==> src/rtl/line_word_reader.sv <==
// Word-read path for a 128-bit cache line: a hit returns a word from the data array, a miss
// returns a word from a line fill guarded by a watchdog. Also keeps saturating hit/miss counters.
module line_word_reader #(
  parameter int unsigned LINE_W  = 128,
  parameter int unsigned WORD_W  = 16,
  parameter int unsigned TIMEOUT = 64,
  parameter int unsigned CNT_W   = 16
) (
  input  logic              clk,
  input  logic              rst_n,
  input  logic              req_read_i,
  input  logic [3:0]        req_offset_i,
  output logic              req_ready_o,
  output logic              arr_read_o,
  input  logic              arr_hit_i,
  input  logic [LINE_W-1:0] arr_line_i,
  output logic              fill_req_o,
  input  logic              fill_done_i,
  input  logic [LINE_W-1:0] fill_line_i,
  output logic              rsp_valid_o,
  output logic [WORD_W-1:0] rsp_rdata_o,
  output logic              rsp_err_o,
  input  logic              rsp_ack_i,
  output logic [CNT_W-1:0]  hit_count_o,
  output logic [CNT_W-1:0]  miss_count_o
);

  localparam int unsigned TmoW = $clog2(TIMEOUT);
  localparam logic [TmoW-1:0] TmoLast = TmoW'(TIMEOUT - 1);

  typedef enum logic [2:0] {StIdle, StLookup, StCheck, StFill, StResp} state_e;

  state_e             state_q, state_d;
  logic [2:0]         idx_q, idx_d;
  logic [TmoW-1:0]    tmo_q, tmo_d;
  logic [WORD_W-1:0]  data_q, data_d;
  logic               err_q, err_d;
  logic [CNT_W-1:0]   hit_q, hit_d;
  logic [CNT_W-1:0]   miss_q, miss_d;

  // Word k sits at bits [WORD_W*k +: WORD_W], low byte first.
  function automatic logic [WORD_W-1:0] word_sel(input logic [LINE_W-1:0] line,
                                                 input logic [2:0] idx);
    int unsigned base;
    base = int'(idx) * WORD_W;
    return line[base +: WORD_W];
  endfunction

  always_comb begin
    state_d = state_q;
    idx_d   = idx_q;
    tmo_d   = tmo_q;
    data_d  = data_q;
    err_d   = err_q;
    hit_d   = hit_q;
    miss_d  = miss_q;
    unique case (state_q)
      StIdle: begin
        if (req_read_i) begin
          idx_d   = req_offset_i[3:1];
          state_d = StLookup;
        end
      end
      StLookup: state_d = StCheck;
      StCheck: begin
        if (arr_hit_i) begin
          data_d  = word_sel(arr_line_i, idx_q);
          err_d   = 1'b0;
          if (hit_q != '1) hit_d = hit_q + 1'b1;
          state_d = StResp;
        end else begin
          if (miss_q != '1) miss_d = miss_q + 1'b1;
          tmo_d   = '0;
          state_d = StFill;
        end
      end
      StFill: begin
        // A fill landing in the final watchdog cycle still returns data.
        if (fill_done_i) begin
          data_d  = word_sel(fill_line_i, idx_q);
          err_d   = 1'b0;
          state_d = StResp;
        end else if (tmo_q == TmoLast) begin
          data_d  = '0;
          err_d   = 1'b1;
          state_d = StResp;
        end else begin
          tmo_d = tmo_q + 1'b1;
        end
      end
      StResp: begin
        if (rsp_ack_i) state_d = StIdle;
      end
      default: state_d = StIdle;
    endcase
  end

  always_ff @(posedge clk or negedge rst_n) begin
    if (!rst_n) begin
      state_q <= StIdle;
      idx_q   <= '0;
      tmo_q   <= '0;
      data_q  <= '0;
      err_q   <= 1'b0;
      hit_q   <= '0;
      miss_q  <= '0;
    end else begin
      state_q <= state_d;
      idx_q   <= idx_d;
      tmo_q   <= tmo_d;
      data_q  <= data_d;
      err_q   <= err_d;
      hit_q   <= hit_d;
      miss_q  <= miss_d;
    end
  end

  assign req_ready_o  = (state_q == StIdle);
  assign arr_read_o   = (state_q == StLookup);
  assign fill_req_o   = (state_q == StFill);
  assign rsp_valid_o  = (state_q == StResp);
  assign rsp_rdata_o  = data_q;
  assign rsp_err_o    = err_q;
  assign hit_count_o  = hit_q;
  assign miss_count_o = miss_q;

endmodule
==> config.mk <==
export PLATFORM = ihp-sg13g2
export DESIGN_NAME = line_word_reader
export DESIGN_NICKNAME = d
export VERILOG_FILES = /design/src/rtl/line_word_reader.sv
export SDC_FILE = /design/constraint.sdc
export NUM_CORES = 1
export LEC_CHECK = 0
export ABC_AREA = 1
export BUFFER_PORTS_ARGS = -buffer_cell sg13g2_buf_2
export CORE_UTILIZATION = 31
export DETAILED_ROUTE_END_ITERATION = 8
export HOLD_SLACK_MARGIN = 0.03
export SLEW_MARGIN = 40
export SYNTH_ARGS = -nofsm -noshare
export SYNTH_HDL_FRONTEND = slang
export SYNTH_SLANG_ARGS = --single-unit
export TNS_END_PERCENT = 100
==> constraint.sdc <==
create_clock -name clk -period 4.8 [get_ports clk]
set_input_delay 0.48 -clock clk [delete_from_list [all_inputs] [get_ports clk]]
set_output_delay 0.48 -clock clk [all_outputs]
set_load 0.02 [all_outputs]
==> out/qor.yml, run 1 <==
status: "complete, but fails checks"
violations: "max-fanout violations"
leakage_uw: 1.19
core_area_mm2: 0.0319
max_stage_delay_ns: 0.29
cts_tree: "done"
yosys_warnings: 1
die-area_mm2: 0.0463
cts-root-buf: "buf_8"
drtAntennaViolNets: 0
netlist.area_leader.share_pct: 29.7
fin_cells: 1246
htreeDepth: 4
clk_pin_slew_ns: 0.03
wire_per_inst_um: 27.4
syn_nets: 1138
firstDrtPassIters: 4
r2r_start: "miss_count_o[0]"
maxCapViolCount: 0
final_max_slew_viol_count: 0
slowest_stage: "nand3_1"
whs_endpoint: "hit_count_o[3]"
synth-main-ff-cell: "dfrbpq_1"
drt_first_iter_violations: 328
ys_seq_area_share_pct: 29.7
clock-sinks: 61
final_nets: 1511
crit_type: "flop to flop"
post-route-period-util_pct: 46.5
totalPowerFinal_uw: 2990
yosys-top-cells-area: "dfrbpq_1, nand3_1, nand2b_1"
syn_inst: 872
n_tap_cell: 0
clock_path_buffers: 2
critPathArrivalTime_ns: 2.40
crit_chain: "nand2_2, nor3_2, nand4_1, nor3_2, nand3_1, nor3_2, nand3_1, nand2_2, buf_1, nand2_2, nand2_2"
relSlewSlack_pct: 77.8
portBuffers: 317
cts_setup_buffers: 0
gp_congestion: 0.521
worstHoldStart: "hit_count_o[3]"
cp.required_ns: 4.97
dp_cells: 1226
fin_tns_setup_ns: 0
drv_fanout: 1
grt_pass1_wl_um: 49400
path_max_fanout: 8
timing.fmax_mhz: 448
ys_ff_latch: 61
hold_viol: 0
peakVddDrop_mv: 3.94
antenna_found_initial: 0
worst_pin_slew_ns: 0.557
drive_above_1_share_pct: 29.2
period_minus_slack_ns: 2.23
io_pins: 319
drc_errors: 0
clk_latency_ns: 0.29
rsz0062_at_grt: "no"
cp-start-kind: "flop"
r2r_slack_ns: 2.57
grt_overflow: 0
dpl.hpwl_um: 29600
die_y_um: 215
timing.rr.end: "miss_count_o[9]"
antenna_cells: 0
grt_max_degree: 17
synth_area_per_cell_um2: 11.5
hold_ws_ns: 0.299
cts_buffers: 17
rr_worst_depth: 11
ctsHoldBuffers: 0
synth.cell_area_mm2: 0.0101
fill_cells: 2113
cpMostUsedCell: "nand2_2"
yosysTopAreaCell: "dfrbpq_1"
powerDensity_mw_per_mm2: 215
skew_ns: 0.00299
initial_core_util_pct: 31.5
whs_path_depth: 2
vias: 6872
final-setup-viol-count: 0
worstSetupEndpointType: "flop"
synth_cell_type_count: 25
grt.total_usage_pct: 9.52
viasPerCell: 5.52
area_growth_pct: 38.4
grt_pass1_vias: 6990
die_w_um: 215
wirelength_um: 34200
min_path_type: "flop to flop"
cts_resized: 0
placement_rows: 47
==> cells in the final DEF, fill, tap and decap left out, types with 4 or more instances in the layout <==
cell,Yosys,final
a21o_1,16,16
a21oi_1,92,92
buf_1,58,101
buf_16,0,16
buf_2,2,317
dfrbpq_1,61,61
inv_1,99,102
nand2_1,46,46
nand2_2,24,24
nand2b_1,130,130
nand3_1,197,197
nand4_1,4,4
nor2_1,19,19
nor2b_1,11,11
nor3_1,8,8
nor3_2,5,5
o21ai_1,74,74
xnor2_1,10,10
xor2_1,6,6
==> worst max-delay path, delay by kind of cell (launching register included) <==
kind | cells | cell delay [ns]
buffers and inverters | 1 | 0.22
DFF | 1 | 0.23
and+or+nand+nor | 10 | 1.68
==> cells in the mapped netlist (8+ instances only) <==
library cell,instances
a21o_1,16
buf_1,58
xnor2_1,10
nand3_1,197
nor2b_1,11
nor2_1,19
o21ai_1,74
a21oi_1,92
dfrbpq_1,61
nor3_1,8
inv_1,99
nand2_1,46
nand2b_1,130
nand2_2,24
==> through the flow <==
stage	cell area [µm²]	worst slack, ns	utilization (%)
after floorplan	10100	3.10	-
after global placement	13100	2.51	41.2
after detailed placement	13100	2.43	41.2
after CTS	13900	2.53	43.6
after global routing	13900	2.32	43.6
final	13900	2.57	43.6
==> power by group <==
part / internal, µW / switching [µW]
sequential: 872 / 50.8
combinational: 513 / 870
clock: 499 / 185
total: 1880 / 1110
==> sequential cells by signal (all words and copies together), names as in the netlist <==
register      cells
hit_count_o      16
miss_count_o     16
rsp_rdata_o      16
tmo_q             6
idx_q             3
state_q           3
rsp_err_o         1
==> how the worst max path moves through the flow <==
stage	from	endpoint	slack, ns	depth (start not counted)
2_1_floorplan	miss_count_o[0]	miss_count_o[9]	3.10	12
3_3_place_gp	arr_hit_i	rsp_rdata_o[10]	2.51	11
3_5_place_dp	arr_hit_i	rsp_rdata_o[13]	2.43	11
4_1_cts	miss_count_o[0]	miss_count_o[12]	2.53	11
5_1_grt	state_q[1]	rsp_rdata_o[13]	2.32	13
6_report	miss_count_o[0]	miss_count_o[9]	2.57	11
==> cell families (layout without fill, tap and decap cells) <==
| group | count (synthesis) | in the layout | synth area share (%) |
|---|---|---|---|
| XOR/XNOR | 16 | 16 | 2.31 |
| flip-flops | 61 | 61 | 29.7 |
| AND/OR/NAND/NOR | 449 | 449 | 40.3 |
| buffers and inverters | 163 | 537 | 10.5 |
| AO/OA/AOI/OAI | 183 | 183 | 17.1 |
==> cell type report <==
| class | instances | area (µm²) | share of cell area, % |
|---|---|---|---|
| multi-input cells | 648 | 6010 | 43.2 |
| clock inverters | 3 | 16.3 | 0.117 |
| repair buffers | 418 | 3610 | 25.9 |
| clock buffers | 17 | 749 | 5.39 |
| inverters | 99 | 539 | 3.87 |
| flip-flops and latches | 61 | 2990 | 21.5 |
==> layer usage <==
layer   part of all wire, %  routed length (µm)  vias to the layer above  GRT usage, %
Metal3                   45               15500                      128          15.4
Metal4                  2.4                 824                        0             0
Metal2                   52               17800                     3060          23.5
Metal1                    -                   -                     3684             -
Metal5                    0                   0                        -             0
Note: power is estimated with default switching activity, not from simulation.
==> run 2, diff against run 1 <==
Clock period 4.8 ns to 2.25 ns, I/O delays scaled along.
==> run 2 against run 1 <==
  * Sequential share of layout area down 0.19 points
  * Critical path depth unchanged
  * Combinational power up 120%
  * Count of clock-buffer cells in the layout unchanged
  * The run still ends with max-fanout violations unresolved
==> out/qor.yml, run 2 (synthesis gave the netlist of run 1 again) <==
clock_path_buffers: 2  # unchanged
maxCapViolCount: 0  # unchanged
antenna_found_initial: 0  # unchanged
grt_pass1_wl_um: 49800  # was 49400 µm
wirelength_um: 34400  # was 34200 µm
drv_fanout: 1  # unchanged
clk_pin_slew_ns: 0.03  # about the same
final_nets: 1528  # was 1511
portBuffers: 317  # unchanged
htreeDepth: 4  # unchanged
die-area_mm2: 0.0463  # unchanged
gp_congestion: 0.514  # was 0.521
drive_above_1_share_pct: 29.0  # was 29.2%
worst_pin_slew_ns: 0.352  # was 0.557 ns
path_depth: 11  # unchanged
timing.fmax_mhz: 528  # was 448 MHz
grt_pass1_vias: 7059  # was 6990
final_max_slew_viol_count: 0  # unchanged
dp_cells: 1243  # was 1226
rr_worst_depth: 11  # unchanged
skew_ns: 0.00458  # was 0.00299 ns
fin_tns_setup_ns: 0  # unchanged
path_max_fanout: 6  # was 8
firstDrtPassIters: 5  # was 4
initial_core_util_pct: 31.5  # unchanged
clock-sinks: 61  # unchanged
critPathArrivalTime_ns: 2.07  # was 2.40 ns
powerDensity_mw_per_mm2: 459  # was 215 mW/mm²
cts_buffers: 17  # unchanged
worstSetupEndpointType: "flop"  # unchanged
final_common_cell: "buf_2"  # unchanged
grt.total_usage_pct: 9.63  # was 9.52%
max_stage_delay_ns: 0.24  # was 0.29 ns
dpl.hpwl_um: 29900  # was 29600 µm
cp.required_ns: 2.42  # was 4.97 ns
ctsHoldBuffers: 0  # unchanged
hold_viol: 0  # unchanged
wire_per_inst_um: 27.2  # was 27.4 µm
violations: "max-fanout violations"  # unchanged
crit_type: "flop to flop"  # unchanged
final_cell_mix: "buf_2, nand3_1, nand2b_1, buf_1, inv_1"  # was buf_2, nand3_1, nand2b_1, inv_1, buf_1
die_y_um: 215  # unchanged
crit_chain: "nand2_2, nor3_2, nand4_1, nor3_2, nand3_1, nor3_2, nand3_1, buf_1, buf_1, nand3_1, nand2_2"  # was nand2_2, nor3_2, nand4_1, nor3_2, nand3_1, nor3_2, nand3_1, nand2_2, buf_1, nand2_2, nand2_2
whs_path_depth: 3  # was 2
cts_resized: 0  # unchanged
placement_rows: 47  # unchanged
slowest_stage: "nand4_1"  # was nand3_1
hold_ws_ns: 0.124  # was 0.299 ns
grt_max_degree: 17  # unchanged
core_area_mm2: 0.0319  # unchanged
antenna_cells: 0  # unchanged
area_growth_pct: 39.6  # was 38.4%
status: "complete, but fails checks"  # unchanged
post-route-period-util_pct: 84.3  # was 46.5%
grt_overflow: 0  # unchanged
viasPerCell: 5.52  # about the same
cp_num_buf_inv: 2  # was 1
drt_first_iter_violations: 403  # was 328
n_tap_cell: 0  # unchanged
path_delay_family: "simple AND/OR/NAND/NOR gates"  # unchanged
final-setup-viol-count: 0  # unchanged
min_path_type: "primary input to flop"  # was flop to flop
leakage_uw: 1.18  # was 1.19 µW
io_pins: 319  # unchanged
cts_setup_buffers: 0  # unchanged
cts-root-buf: "buf_8"  # unchanged
relSlewSlack_pct: 86.0  # was 77.8%
vias: 6974  # was 6872
fin_cells: 1263  # was 1246
period_minus_slack_ns: 1.90  # was 2.23 ns
drtAntennaViolNets: 0  # unchanged
cp-start-kind: "flop"  # unchanged
die_w_um: 215  # unchanged
rsz0062_at_grt: "no"  # unchanged
fill_cells: 2110  # was 2113
clk_latency_ns: 0.29  # about the same
cts_tree: "done"  # unchanged
peakVddDrop_mv: 7.48  # was 3.94 mV
drc_errors: 0  # unchanged
==> run 2: changes by cell type in the layout (fill, tap and decap cells not counted), sizes merged <==
cell	delta
buf	+17
==> run 2: report_power, final <==
group          total, µW  internal [µW]  switching (µW)
clock               1460           1060             397
sequential          1980           1860             115
combinational       3000           1120            1880
total               6440           4050            2390
==> run 2: metrics by stage <==
stage	instance area (µm²)	power [µW]	setup WS [ns]	utilization (%)
3_5_place_dp	13300	4970	0.359	41.6
3_3_place_gp	13300	4940	0.426	41.6
4_1_cts	14000	6460	0.354	44.0
6_report	14000	6440	0.354	44.0
2_1_floorplan	10100	3860	0.555	-
5_1_grt	14000	6900	0.107	44.0
==> run 2: worst paths after layout <==
path                            startpoint                to  slack (ns)
max                        miss_count_o[0]  miss_count_o[11]        0.35
min                        req_offset_i[1]          idx_q[0]        0.12
max reg2reg                miss_count_o[0]  miss_count_o[11]        0.35
min reg2reg                       tmo_q[4]          tmo_q[4]        0.29
max in group asynchronous            rst_n    rsp_rdata_o[0]        1.56
min in group asynchronous            rst_n  miss_count_o[12]        0.16
==> run 2: per-layer routing <==
metal,wire length (µm),vias to the layer above,global-route usage (%)
Metal5,0,-,0
Metal2,17600,3107,23.9
Metal3,15700,145,15.4
Metal4,1080,0,0
Metal1,-,3722,-
==> run 2: layout make-up <==
| class | count | area, µm² | share of cell area [%] |
|---|---|---|---|
| Clock buffer | 17 | 749 | 5.34 |
| Clock inverter | 3 | 16.3 | 0.116 |
| Inverter | 99 | 539 | 3.84 |
| Multi-Input combinational cell | 648 | 6010 | 42.8 |
| Sequential cell | 61 | 2990 | 21.3 |
| Timing Repair Buffer | 435 | 3740 | 26.6 |
==> run 2: worst min-delay path, delay by kind of cell <==
kind                   cells  cell delay (ns)
AOI/OAI and AO/OA          1             0.04
and+or+nand+nor            1             0.03
buffers and inverters      1             0.05
==> run 3, diff against run 2 <==
Clock period 2.25 ns to 1.9 ns, I/O delays scaled along.
==> run 3 against run 2 <==
  * The run still ends with max-fanout violations unresolved
  * Final cell count rose by 1.0%
  * Worst hold slack worse by 0.045 ns
  * Critical path depth up 1
  * Count of clock-buffer cells in the layout is the same
  * Total power increased by 20%
  * Largest cell class unchanged
==> out/qor.yml, run 3 (synthesis gave the netlist of run 1 again) <==
worstSetupEndpointType: "flop"  # unchanged
grt_use_metal4_pct: 0.134  # was 0%
die-area_mm2: 0.0463  # unchanged
drt_first_iter_violations: 402  # was 403
skew_ns: 0.0141  # was 0.00458 ns
drtAntennaViolNets: 0  # unchanged
final_cell_mix: "buf_2, nand3_1, nand2b_1, buf_1, inv_1"  # unchanged
peakVddDrop_mv: 7.17  # was 7.48 mV
final_common_cell: "buf_2"  # unchanged
critPathArrivalTime_ns: 1.78  # was 2.07 ns
powerDensity_mw_per_mm2: 544  # was 459 mW/mm²
relSlewSlack_pct: 89.5  # was 86.0%
die_y_um: 215  # unchanged
cts_setup_buffers: 0  # unchanged
core_area_mm2: 0.0319  # unchanged
placement_rows: 47  # unchanged
crit_type: "flop to flop"  # unchanged
worst_pin_slew_ns: 0.264  # was 0.352 ns
leakage_uw: 1.17  # was 1.18 µW
wire_per_inst_um: 27.4  # was 27.2 µm
cts_buffers: 17  # unchanged
grt_overflow: 0  # unchanged
post-route-period-util_pct: 84.8  # was 84.3%
antenna_found_initial: 0  # unchanged
gp_congestion: 0.517  # was 0.514
timing.fmax_mhz: 621  # was 528 MHz
grt.total_usage_pct: 9.73  # was 9.63%
clock-sinks: 61  # unchanged
die_w_um: 215  # unchanged
dpl.hpwl_um: 30200  # was 29900 µm
status: "complete, but fails checks"  # unchanged
top_usage_layer: "Metal2"  # unchanged
final_core_util_pct: 44.6  # was 44.0%
maxCapViolCount: 0  # unchanged
clk_latency_ns: 0.29  # about the same
portBuffers: 317  # unchanged
cp-start-kind: "flop"  # unchanged
drc_errors: 0  # unchanged
cp.required_ns: 2.07  # was 2.42 ns
viasPerCell: 5.49  # was 5.52
io_pins: 319  # unchanged
grt_pass1_wl_um: 50500  # was 49800 µm
rsz0062_at_grt: "no"  # unchanged
area_growth_pct: 41.6  # was 39.6%
metal2_usage_pct: 23.7  # was 23.9%
firstDrtPassIters: 5  # unchanged
antenna_cells: 0  # unchanged
n_tap_cell: 0  # unchanged
clk_pin_slew_ns: 0.03  # about the same
htreeDepth: 4  # unchanged
drv_fanout: 1  # unchanged
grt_max_degree: 17  # unchanged
period_minus_slack_ns: 1.61  # was 1.90 ns
drive_above_1_share_pct: 29.8  # was 29.0%
vias: 7000  # was 6974
fin_tns_setup_ns: 0  # unchanged
path_max_fanout: 8  # was 6
final_max_slew_viol_count: 0  # unchanged
grt_pass1_vias: 7194  # was 7059
cts_tree: "done"  # unchanged
cts-root-buf: "buf_8"  # unchanged
wirelength_um: 35000  # was 34400 µm
initial_core_util_pct: 31.5  # unchanged
final-setup-viol-count: 0  # unchanged
hold_viol: 0  # unchanged
violations: "max-fanout violations"  # unchanged
min_path_type: "primary input to flop"  # unchanged
groute.layer.metal3.usage_pct: 15.8  # was 15.4%
final_nets: 1541  # was 1528
clock_path_buffers: 2  # unchanged
[run 3: per-layer routing]
| layer | wire length [µm] | vias up |
|---|---|---|
| Metal4 | 1070 | 0 |
| Metal5 | 0 | - |
| Metal3 | 16100 | 132 |
| Metal2 | 17800 | 3123 |
| Metal1 | - | 3745 |
[run 3: repair_timing]
item | 4_1_cts | 5_1_grt
hold buffers | 0 | 0
setup endpoints to repair | 0 | 4
gates resized for setup | 0 | 1
hold endpoints to repair | 0 | 0
[run 3: path summary, 6_finish.rpt]
path	startpoint	end	slack, ns	depth (start not counted)
hold / removal	req_offset_i[2]	idx_q[1]	0.08	3
setup reg to reg	state_q[1]	miss_count_o[0]	0.29	12
max in group asynchronous	rst_n	rsp_rdata_o[2]	1.26	3
hold reg to reg	tmo_q[4]	tmo_q[4]	0.28	2
min in group asynchronous	rst_n	miss_count_o[6]	0.12	1
setup / recovery	state_q[1]	miss_count_o[0]	0.29	12
[run 3: final cells by class]
cell class | instances | area, µm²
clock buffers | 17 | 749
inverters | 99 | 539
flip-flops and latches | 61 | 2990
clock inverters | 3 | 16.3
fillers | 2116 | 17700
multi-input cells | 648 | 6010
repair buffers | 448 | 3930
[run 3: critical path, cell delays in order, from the launching register on]
cell	delay, ns
dfrbpq_1	0.19
inv_1	0.05
nor2_1	0.08
inv_1	0.07
nor3_1	0.13
buf_1	0.16
buf_1	0.17
buf_1	0.17
buf_1	0.18
nand2_2	0.08
buf_4	0.11
nand2_1	0.04
nand2_1	0.05
[run 3: where the power goes]
part	internal, µW	switching, µW
Combinational	1400	2250
Sequential	2200	145
Clock	1260	479
[run 3: metrics by stage]
stage / setup WS [ns] / std cells / power, µW / hold slack (ns) / instance area, µm²
floorplan: 0.205 / 872 / 4570 / 0.262 / 10100
global placement: 0.330 / 1256 / 5930 / 0.279 / 13500
detailed placement: 0.299 / 1256 / 5980 / 0.283 / 13500
CTS: 0.290 / 1276 / 7750 / 0.0774 / 14200
global route: 0.0210 / 1276 / 8280 / 0.0519 / 14200
finish: 0.289 / 1276 / 7740 / 0.0781 / 14200
